<file path="config.mk">
export PLATFORM = asap7
export DESIGN_NAME = sequence_builder
export DESIGN_NICKNAME = d
export VERILOG_FILES = /design/src/rtl/sequence_builder.sv
export SDC_FILE = /design/constraint.sdc
export NUM_CORES = 1
export LEC_CHECK = 0
export ABC_AREA = 1
export ABC_CLOCK_PERIOD_IN_PS = 345
export BUFFER_PORTS_ARGS = -buffer_cell BUFx2_ASAP7_75t_R
export CORE_MARGIN = 1.2
export CORE_UTILIZATION = 55
export CORNER = BC
export CTS_BUF_LIST = BUFx8_ASAP7_75t_R
export DETAILED_ROUTE_END_ITERATION = 7
export PLACE_DENSITY = 0.76
export SYNTH_ARGS = -nofsm -noshare
export SYNTH_HDL_FRONTEND = slang
export SYNTH_SLANG_ARGS = --single-unit
</file>
<file path="constraint.sdc">
# times in ps, capacitances in fF
create_clock -name clk -period 345 [get_ports clk]
set_input_delay 17.25 -clock clk [delete_from_list [all_inputs] [get_ports clk]]
set_output_delay 17.25 -clock clk [all_outputs]
set_load 10 [all_outputs]
</file>
<file path="src/rtl/sequence_builder.sv">
// Colour-sequence memory with timed LED playback and player input check.
// Stores up to MAX_LEN random colours, shows them, then verifies presses.
module sequence_builder #(
  parameter int MAX_LEN    = 32,
  parameter int ON_CYCLES  = 25_000_000,
  parameter int OFF_CYCLES = 12_500_000
) (
  input  logic        clk,
  input  logic        reset,
  input  logic [31:0] random_num,
  input  logic        new_game,
  input  logic        extend,
  input  logic        play,
  input  logic        btn_valid,
  input  logic [1:0]  btn_color,
  output logic        led_valid,
  output logic [1:0]  led_color,
  output logic [6:0]  seq_len,
  output logic        full,
  output logic        busy,
  output logic        play_done,
  output logic        match,
  output logic        mismatch,
  output logic        round_done
);

  localparam int AW = (MAX_LEN > 1) ? $clog2(MAX_LEN) : 1;

  typedef enum logic [1:0] {
    IDLE,
    SHOW_ON,
    SHOW_OFF,
    INPUT
  } state_t;

  state_t      state, state_nxt;
  logic [6:0]  len_nxt;
  logic [6:0]  index, index_nxt;
  logic [31:0] dwell, dwell_nxt;
  logic        pd_nxt, match_nxt;
  logic        mismatch_nxt, round_nxt;
  logic        we;
  logic [1:0]  mem [MAX_LEN];
  logic [1:0]  cur;
  logic        last;
  logic        unused;

  assign unused    = ^random_num[31:2];
  assign cur       = mem[index[AW-1:0]];
  assign last      = (index == seq_len - 7'd1);
  assign full      = (seq_len == 7'(MAX_LEN));
  assign busy      = (state != IDLE);
  assign led_valid = (state == SHOW_ON);
  assign led_color = led_valid ? cur : 2'd0;

  // Memory is cleared only logically through seq_len
  always_ff @(posedge clk) begin
    if (we) begin
      mem[seq_len[AW-1:0]] <= random_num[1:0];
    end
  end

  always_ff @(posedge clk or negedge reset) begin
    if (!reset) begin
      state      <= IDLE;
      seq_len    <= 7'd0;
      index      <= 7'd0;
      dwell      <= 32'd0;
      play_done  <= 1'b0;
      match      <= 1'b0;
      mismatch   <= 1'b0;
      round_done <= 1'b0;
    end else begin
      state      <= state_nxt;
      seq_len    <= len_nxt;
      index      <= index_nxt;
      dwell      <= dwell_nxt;
      play_done  <= pd_nxt;
      match      <= match_nxt;
      mismatch   <= mismatch_nxt;
      round_done <= round_nxt;
    end
  end

  always_comb begin
    state_nxt    = state;
    len_nxt      = seq_len;
    index_nxt    = index;
    dwell_nxt    = dwell;
    pd_nxt       = 1'b0;
    match_nxt    = 1'b0;
    mismatch_nxt = 1'b0;
    round_nxt    = 1'b0;
    we           = 1'b0;
    if (new_game) begin
      state_nxt = IDLE;
      len_nxt   = 7'd0;
      index_nxt = 7'd0;
      dwell_nxt = 32'd0;
    end else begin
      unique case (state)
        IDLE: begin
          if (extend) begin
            if (!full) begin
              we      = 1'b1;
              len_nxt = seq_len + 7'd1;
            end
          end else if (play) begin
            if (seq_len == 7'd0) begin
              pd_nxt = 1'b1;
            end else begin
              index_nxt = 7'd0;
              dwell_nxt = 32'd0;
              state_nxt = SHOW_ON;
            end
          end
        end
        SHOW_ON: begin
          if (dwell == 32'(ON_CYCLES - 1)) begin
            dwell_nxt = 32'd0;
            state_nxt = SHOW_OFF;
          end else begin
            dwell_nxt = dwell + 32'd1;
          end
        end
        SHOW_OFF: begin
          if (dwell == 32'(OFF_CYCLES - 1)) begin
            dwell_nxt = 32'd0;
            if (index < seq_len - 7'd1) begin
              index_nxt = index + 7'd1;
              state_nxt = SHOW_ON;
            end else begin
              pd_nxt    = 1'b1;
              index_nxt = 7'd0;
              state_nxt = INPUT;
            end
          end else begin
            dwell_nxt = dwell + 32'd1;
          end
        end
        INPUT: begin
          if (btn_valid) begin
            unique case (1'b1)
              (btn_color == cur) && last: begin
                match_nxt = 1'b1;
                round_nxt = 1'b1;
                index_nxt = 7'd0;
                state_nxt = IDLE;
              end
              (btn_color == cur) && !last: begin
                match_nxt = 1'b1;
                index_nxt = index + 7'd1;
              end
              default: begin
                mismatch_nxt = 1'b1;
                index_nxt    = 7'd0;
                state_nxt    = IDLE;
              end
            endcase
          end
        end
        default: state_nxt = IDLE;
      endcase
    end
  end

endmodule

</file>
==> results of run 1 <==
==> per-layer routing <==
metal / part of all wire [%] / global-route usage [%] / vias to the layer above
M2: 39 / 21.2 / 4282
M3: 51 / 19.4 / 328
M6: 0 / 0 / 0
M1: - / - / 3109
M7: 0 / 0 / -
M4: 8.2 / 2.52 / 32
M5: 1.4 / 1.58 / 0
==> power groups by stage <==
stage | clock network (uW) | logic [uW] | registers [uW]
after floorplan | 0 | 811 | 498
after global placement | 0 | 854 | 503
after detailed placement | 0 | 858 | 503
after CTS | 518 | 861 | 490
after global routing | 534 | 900 | 492
final | 516 | 863 | 490
==> cells by family after synthesis <==
group                    after synthesis
XOR/XNOR                              24
flip-flops                           116
AO/OA/AOI/OAI                        241
AND/OR/NAND/NOR                      379
buffers and inverters                164
other                                  1
adder cells (fa/ha/maj)                1
==> sequential cells by signal (all words and copies together), names as in the netlist <==
register and flops:
mismatch 1, seq_len 7, round_done 1, dwell 32
match 1, mem 64, play_done 1, index 7
state 2
==> worst max path at each step <==
stage / end / slack, ps / cells after the start
final: led_color[1] / 26 / 9
after global routing: led_color[1] / 21 / 9
after CTS: led_color[1] / 34 / 9
after detailed placement: dwell[9]$_DFFE_PN0P_ / 41 / 9
after global placement: dwell[9]$_DFFE_PN0P_ / 43 / 9
after floorplan: index[1]$_DFFE_PN0P_ / 80 / 13
==> layout make-up <==
type,count,share of cell area [%]
well taps,104,2.46
tie cells,52,1.84
inverters,127,4.68
clock inverters,15,1.76
clock buffers,17,2.41
repair buffers,40,2.59
flip-flops and latches,116,31.1
multi-input cells,645,53.2
==> repair_timing <==
item,4_1_cts,5_1_grt
endpoints found under the setup margin,0,0
endpoints found under the hold margin,6,0
hold buffers,4,0
gates resized for setup,0,0
==> worst register-to-register path, stage by stage (launching register included) <==
cell and delay (ps):
DFFASRHQNx1 64, NAND2x2 27, NOR2x2 22, NAND2x2 22, NOR2x2 16, OA211x2 28, NOR2x1 40, INVx1 45
OAI21x1 15, AND3x1 19
==> synthesized netlist by cell type, types with 5 or more instances <==
cell type	count	area, sq um
AND2x2	47	4.11
AND3x1	43	3.76
AO21x1	63	5.51
AO22x1	5	0.656
AOI21x1	69	8.05
BUFx2	14	1.02
BUFx3	8	0.700
BUFx4f	5	0.583
BUFx6f	9	1.31
DFFASRHQNx1	52	19.7
DFFHQNx1	64	18.7
INVx1	118	5.16
INVx2	6	0.350
NAND2x1	91	7.96
NAND2x2	8	1.17
NAND3x1	8	1.28
NOR2x1	141	12.3
NOR2x2	5	0.729
OA211x2	5	0.583
OA21x2	19	1.94
OAI21x1	65	7.58
OAI22x1	7	1.02
OR4x1	18	1.84
XOR2x2	21	3.37
==> through the flow <==
step                instance area, sq um  power [uW]  hold WS [ps]  std cells  setup WS, ps
global placement                     118        1360          35.0       1080          43.0
floorplan                            116        1310         0.347        977          79.8
global route                         123        1930          2.07       1116          20.9
finish                               123        1870         -4.37       1116          26.0
CTS                                  123        1870          2.15       1116          33.7
detailed placement                   118        1360          34.8       1080          41.3
==> impl_metrics.yaml, run 1 <==
global_routing:
  grt_max_degree: 53
  first_global_vias: 7170
  globalRouteOverflowTotal: 0
  track_usage_pct: 9.22
  grt_pass1_wl_um: 3410
cells_and_area:
  final_cell_mix: "NOR2x1, INVx1, NAND2x1"
  syn_to_final_growth_pct: 8.55
  layout.nets: 1039
  nFillCells: 1081
  fin_util_pct: 61.5
  ff_latch_area_sq_um: 38.4
  multi_input_area_sq_um: 65.7
  layout_commonest_cell: "NOR2x1"
  diodes: 0
  layout-drive-gt1-share_pct: 19.3
worst_setup_path:
  r2r-start: "seq_len[3]$_DFFE_PN0P_"
  required_ps: 328
  r2r-end: "dwell[9]$_DFFE_PN0P_"
  r2r_slack_ps: 32
  cp_cell_sequence: "BUFx3 -> AND2x2 -> INVx1 -> NAND2x1 -> AOI21x1 -> OAI21x1 -> NAND3x1 -> AND3x1 -> BUFx2"
  critPathMaxStageDelay_ps: 53
  cp_max_fo: 28
  critPathLaunchType: "flip-flop"
  cp-startpoint: "index[0]$_DFFE_PN0P_"
  critPathBufInv: 3
  cp.arrival_ps: 302
  path_delay_family: "simple AND/OR/NAND/NOR gates"
  r2r_cells: 9
  critPathCaptureType: "output pin"
  path_class: "reg2out"
  slowest_stage: "DFFASRHQNx1"
sta:
  rsz0062_at_grt: "no"
  hold_ws_ps: -4.37
  slew_viol_final: 0
  setup_tns_ps: 0
  max_freq_ghz: 3.13
  hold_viol_final: 9
  tightestPinTransition_ps: 196
  finalClockSkew_ps: 5.96
  setup_viol: 0
  min_period_ps: 319
  slew_headroom_pct: 38.8
  fin_crit_sh_pct: 92.5
drt:
  drt-m2-wl_um: 809
  wl_m3_um: 1070
  vias_per_cell: 6.95
  firstDrtPassIters: 4
  route.m4.wl_um: 170
  wirelength_um: 2080
  drc_errors: 0
  ant_nets: 0
  num_vias: 7751
  wl_per_cell_um: 1.86
  drtIter0Drc: 107
yosys:
  yosys_warnings: 1
  avgSynthCellArea_sq_um: 0.123
  synth.cell_area_sq_um: 114
  ys_async_sr_fraction_pct: 44.8
  synth_xor_area_share_pct: 3.40
  synth_comb_area_leader: "simple AND/OR/NAND/NOR gates"
  seq_area_frac_synth_pct: 33.7
  synth-seq-cells: 116
  synth_compound_area_share_pct: 23.3
  ys_types: 43
  synth_simple_gate_area_share_pct: 31.0
  syn_inst: 926
  ys_dominant_reg_cell: "DFFHQNx1"
  synth_fa_ha_area_share_pct: 0.115
clock_network:
  cts.path.max_buffers: 2
  clk_pin_slew_ps: 14
  cts_tree: "done"
  cts_setup_buffers: 0
  cts_num_sinks: 116
  cts_max_level: 4
  clkLatencyLatePin_ps: 52
  clockRootBuffer: "BUFx8"
  cts_buffers: 17
place:
  dp_hpwl_um: 1490
  finalWeightedCongestion: 0.583
  portBuffers: 25
pwr:
  clkPwrFrac_pct: 27.6
  seqPwrFrac_pct: 26.2
  irDropWorstVdd_mv: 5.43
  switchingPower_uw: 862
  power.share.switching_pct: 46.1
  p_leak_uw: 0.0711
  power.density_nw_per_um2: 15100
  comb_power_share_pct: 46.2
  p_int_uw: 1010
die:
  start_util_pct: 56.6
  fp.dieH_um: 16.8
  die_x_um: 16.8
  num_rows: 52
  dieArea_sq_um: 282
  core_sq_um: 201
  io_pins: 56
status:
  violations: "negative hold slack"
  status: "complete, but fails checks"
job:
  drv_cap: 0
min_path:
  hp-class: "in2async"
Power figures use the tool's default switching activity.
==> inputs of run 2 (changes only) <==
- ABC_CLOCK_PERIOD_IN_PS: 345 -> 270
- PLACE_DENSITY: 0.76 -> 0.79
- clock period: 345 -> 270 ps (I/O delays scaled with it)
==> run 2 against run 1 <==
The run ends with negative hold slack, negative setup slack unresolved. Power grew 39%. Clock power grew 31%. Global-route usage grew 0.62 points. Die area is the same. First-iteration DRC count shrank 9.3%. Register-to-register slack lost 36 ps. Critical endpoint is now index[1]$_DFFE_PN0P_.
==> impl_metrics.yaml, run 2 (same netlist as run 1, synthesis figures left out) <==
worst_setup_path:
  r2r-end: "index[1]$_DFFE_PN0P_"
  path_class: "reg2reg"
  path_delay_family: "compound AO/OA/AOI/OAI gates"
  slowest_stage: "DFFASRHQNx1"
  r2r_cells: 14
  required_ps: 302
  critPathMaxStageDelay_ps: 46
  r2r-start: "index[0]$_DFFE_PN0P_"
  cp_common_cell: "OAI21x1"
  critPathLaunchType: "flip-flop"
  r2r_slack_ps: -4
  critPathCaptureType: "flip-flop"
  cp_cell_sequence: "BUFx3 -> BUFx12f -> AND2x2 -> INVx1 -> NAND2x1 -> AOI21x1 -> OAI21x1 -> AOI21x1 -> NOR2x1 -> XOR2x2 -> NAND3x1 -> INVx2 -> OAI21x1 -> OAI21x1"
  cp.arrival_ps: 306
  cp_max_fo: 7
  critPathBufInv: 4
drt:
  wirelength_um: 2200
  drc_errors: 0
  wl_m3_um: 1140
  vias_per_cell: 6.92
  ant_nets: 0
  drt-m2-wl_um: 816
  num_vias: 8071
  firstDrtPassIters: 4
  route.m4.wl_um: 218
  wl_per_cell_um: 1.89
  top_layer_used: "M5"
  drtIter0Drc: 97
die:
  num_rows: 52
  dieArea_sq_um: 282
  start_util_pct: 56.6
  io_pins: 56
  fp.dieH_um: 16.8
  core_sq_um: 201
  die_x_um: 16.8
pwr:
  power.share.switching_pct: 43.8
  p_int_uw: 1460
  irDropWorstVdd_mv: 6.04
  seqPwrFrac_pct: 24.0
  switchingPower_uw: 1140
  clkPwrFrac_pct: 26.0
  p_leak_uw: 0.0792
  power.density_nw_per_um2: 20100
  total_power_uw: 2600
  comb_power_share_pct: 50.0
sta:
  finalClockSkew_ps: 3.82
  worst_slack_ps: -4.18
  hold_viol_final: 4
  tightestPinTransition_ps: 169
  setup_tns_ps: -15.2
  max_freq_ghz: 3.65
  slew_headroom_pct: 47.2
  min_period_ps: 274
  hold_ws_ps: -0.850
  setup_viol: 8
  slew_viol_final: 0
  rsz0062_at_grt: "yes"
  fin_crit_sh_pct: 102
clock_network:
  cts_max_level: 4
  cts.path.max_buffers: 2
  cts_buffers: 17
  clkLatencyLatePin_ps: 48
  clk_pin_slew_ps: 13
  clockRootBuffer: "BUFx8"
  cts_tree: "done"
  cts_num_sinks: 116
place:
  finalWeightedCongestion: 0.595
  dp_hpwl_um: 1590
  portBuffers: 25
cells_and_area:
  final_cell_mix: "NOR2x1, INVx1, NAND2x1"
  layout.nets: 1089
  fin_util_pct: 64.5
  layout-drive-gt1-share_pct: 23.6
  largest_reg_flops: 64
  diodes: 0
  layout_commonest_cell: "NOR2x1"
  syn_to_final_growth_pct: 13.9
  nFillCells: 1036
global_routing:
  track_usage_pct: 9.84
  grt_max_degree: 53
  grt_pass1_wl_um: 3620
  globalRouteOverflowTotal: 0
  first_global_vias: 7560
status:
  violations: "negative hold slack, negative setup slack"
  status: "complete, but fails checks"
job:
  drv_cap: 0
min_path:
  hp-class: "in2async"
run 2: cell types whose count changed in the layout (fill, tap and decap cells not counted), sizes merged:
cell     delta
BUF        +53
INV         -2
CKINVDC     -1
run 2: how the worst max path moves through the flow:
stage	startpoint	to	slack (ps)	cells after the start
floorplan	seq_len[5]$_DFFE_PN0P_	index[1]$_DFFE_PN0P_	5	13
finish	index[0]$_DFFE_PN0P_	index[1]$_DFFE_PN0P_	-4	14
global route	index[0]$_DFFE_PN0P_	index[4]$_DFFE_PN0P_	-10	14
CTS	index[0]$_DFFE_PN0P_	led_color[1]	0.1	10
global placement	index[0]$_DFFE_PN0P_	index[6]$_DFFE_PN0P_	2	13
detailed placement	index[0]$_DFFE_PN0P_	index[3]$_DFFE_PN0P_	-2	13
run 2: power groups by stage:
stage | Sequential, uW | Clock [uW] | Combinational [uW]
after CTS | 625 | 677 | 1260
after floorplan | 636 | 0 | 1040
after global placement | 642 | 0 | 1160
after detailed placement | 642 | 0 | 1170
final | 625 | 676 | 1300
after global routing | 627 | 698 | 1360
run 2: cell type report:
type | count | area, sq um | share of cell area (%)
tie | 52 | 2.27 | 1.76
clock inverter | 12 | 1.59 | 1.23
timing repair buffer | 90 | 8.82 | 6.81
sequential | 116 | 38.4 | 29.6
multi-input combinational | 645 | 66.1 | 51.1
clock buffer | 20 | 3.50 | 2.70
tap | 104 | 3.03 | 2.34
inverter | 127 | 5.83 | 4.50
run 2: metrics by stage:
step	cell area, sq um	setup slack, ps	instances
after floorplan	116	4.76	977
after global placement	121	1.83	1114
after detailed placement	121	-1.74	1114
after CTS	129	0.116	1159
after global routing	130	-10.4	1166
final	130	-4.18	1166
run 2: worst register-to-register path, stage by stage (launching register included):
cell,delay [ps]
DFFASRHQNx1,46
BUFx3,22
BUFx12f,16
AND2x2,17
INVx1,7
NAND2x1,8
AOI21x1,13
OAI21x1,11
AOI21x1,12
NOR2x1,16
XOR2x2,31
NAND3x1,11
INVx2,8
OAI21x1,24
OAI21x1,17
run 2: timing repair:
action | in CTS | in global routing
setup buffers | 7 | 7
setup endpoints to repair | 9 | 48
gates cloned | 3 | 0
hold buffers | 4 | 0
endpoints found under the hold margin | 6 | 0
pin swaps | 9 | 15
resized for setup | 19 | 10
run 2: per-layer routing:
| metal | track usage, % | up-vias |
|---|---|---|
| M7 | 0 | - |
| M6 | 0 | 0 |
| M5 | 1.80 | 0 |
| M4 | 2.33 | 40 |
| M3 | 20.8 | 413 |
| M2 | 22.8 | 4409 |
| M1 | - | 3209 |
==> inputs of run 3 (changes only) <==
- REMOVE_ABC_BUFFERS: default -> 1
==> run 3 against run 2 <==
The flow still finishes with violations (negative hold slack, negative setup slack). Worst hold slack worse by 1.6 ps. Non-clock buffer count rose by 10. Design area is 0.34% higher. Clock skew rose by 2.3 ps. Flip-flop and latch count did not move. Combinational power about the same. Cell count rose by 0.86%. Core utilization is 0.22 points higher. Highest routed layer unchanged. Die area stayed put.
==> impl_metrics.yaml, run 3 (same netlist as run 1, synthesis figures left out) <==
status:
  status: "complete, but fails checks"
  violations: "negative hold slack, negative setup slack"
worst_setup_path:
  r2r-end: "index[6]$_DFFE_PN0P_"
  required_ps: 257
  r2r_cells: 16
  cp_max_fo: 14
  cp-startpoint: "index[0]$_DFFE_PN0P_"
  critPathBufInv: 5
  r2r-start: "index[0]$_DFFE_PN0P_"
  path_delay_family: "buffers and inverters"
  cp.arrival_ps: 269
  slowest_stage: "DFFASRHQNx1"
  critPathMaxStageDelay_ps: 49
  critPathLaunchType: "flip-flop"
  critPathCaptureType: "output pin"
  cp_cell_sequence: "BUFx3 -> BUFx10 -> AND2x2 -> INVx1 -> NAND2x1 -> AOI21x1 -> OAI21x1 -> AOI21x1 -> NOR2x1 -> BUFx3 -> NOR2x2 -> BUFx6f"
  r2r_slack_ps: -11
  path_class: "reg2out"
place:
  finalWeightedCongestion: 0.608
  postPlaceCellArea_sq_um: 123
  dp_hpwl_um: 1590
  dp_slack_ps: -2.69
  portBuffers: 25
sta:
  max_freq_ghz: 3.54
  tightestPinTransition_ps: 175
  fin_crit_sh_pct: 105
  min_period_ps: 282
  hold_ws_ps: -2.40
  finalClockSkew_ps: 6.11
  hold_viol_final: 4
  slew_headroom_pct: 45.2
  setup_viol: 11
  slew_viol_final: 0
  worst_slack_ps: -12.2
  rsz0062_at_grt: "yes"
cells_and_area:
  diodes: 0
  layout_commonest_cell: "NOR2x1"
  finish.instance_area_sq_um: 130
  largest_reg_flops: 64
  layout.nets: 1099
  final_cell_mix: "NOR2x1, INVx1, NAND2x1"
  layout-drive-gt1-share_pct: 24.7
  syn_to_final_growth_pct: 14.3
drt:
  wl_per_cell_um: 1.82
  drt-m2-wl_um: 804
  wirelength_um: 2140
  num_vias: 8054
  vias_per_cell: 6.85
  drc_errors: 0
  top_layer_used: "M5"
  route.m4.wl_um: 158
  drtIter0Drc: 135
  firstDrtPassIters: 4
  ant_nets: 0
  wl_m3_um: 1140
pwr:
  irDropWorstVdd_mv: 6.42
  p_leak_uw: 0.0806
  power.density_nw_per_um2: 19700
  total_power_uw: 2560
die:
  start_util_pct: 56.6
  die_x_um: 16.8
  fp.dieH_um: 16.8
  io_pins: 56
  num_rows: 52
  dieArea_sq_um: 282
  core_sq_um: 201
clock_network:
  clockRootBuffer: "BUFx8"
  clkLatencyLatePin_ps: 50
  cts_max_level: 4
  clk_pin_slew_ps: 12
  cts.path.max_buffers: 2
  cts_num_sinks: 116
  cts_tree: "done"
  cts_buffers: 17
min_path:
  hp-class: "in2async"
global_routing:
  globalRouteOverflowTotal: 0
  grt_max_degree: 53
  grt_pass1_wl_um: 3540
  first_global_vias: 7379
  track_usage_pct: 9.60
job:
  drv_cap: 0
==> run 3: changes by cell type in the layout (fill, tap and decap cells not counted), sizes merged <==
cell,previous run,this run
BUF,110,118
CKINVDC,2,0
INV,137,141
==> run 3: per-stage QoR <==
| stage | instances | hold WS [ps] | util, % | setup TNS, ps |
|---|---|---|---|---|
| 2_1_floorplan | 940 | -3.40 | - | -3525 |
| 3_3_place_gp | 1129 | 30.9 | 61.2 | 0 |
| 3_5_place_dp | 1129 | 30.7 | 61.2 | -8.61 |
| 4_1_cts | 1170 | 0.814 | 64.1 | -82.0 |
| 5_1_grt | 1176 | 0.216 | 64.7 | -186 |
| 6_report | 1176 | -2.40 | 64.7 | -99.8 |
==> run 3: timing repair <==
| action | CTS | global route |
|---|---|---|
| cloned | 1 | 0 |
| hold buffers | 6 | 0 |
| setup buffers | 2 | 7 |
| endpoints found under the setup margin | 9 | 20 |
| pin swaps | 7 | 27 |
| resized for setup | 20 | 14 |
| endpoints found under the hold margin | 6 | 0 |
==> run 3: how the worst max path moves through the flow <==
stage | end | slack (ps) | cells past startpoint
finish | led_color[0] | -12 | 12
CTS | led_color[0] | -13 | 12
global placement | index[1]$_DFFE_PN0P_ | 2 | 13
global route | led_color[0] | -22 | 12
detailed placement | index[6]$_DFFE_PN0P_ | -3 | 13
floorplan | index[0]$_DFFE_PN0P_ | -191 | 12
==> run 3: cell type report <==
class | count | area [sq um]
clock buffers | 18 | 3.15
clock inverters | 14 | 1.11
fillers | 1019 | 70.9
inverters | 127 | 5.86
multi-input cells | 645 | 66.3
flip-flops and latches | 116 | 38.4
well taps | 104 | 3.03
tie cells | 52 | 2.27
repair buffers | 100 | 9.94
==> run 3: per-layer routing <==
layer	vias up	global-route usage, %
M3	368	20.3
M7	-	0
M1	3229	-
M5	0	2.08
M4	38	2.16
M6	0	0
M2	4419	21.9
==> run 3: power by group <==
part	internal (uW)	switching [uW]	total, uW
logic	522	790	1310
registers	590	34.3	625
clock network	327	291	618
total	1440	1120	2560
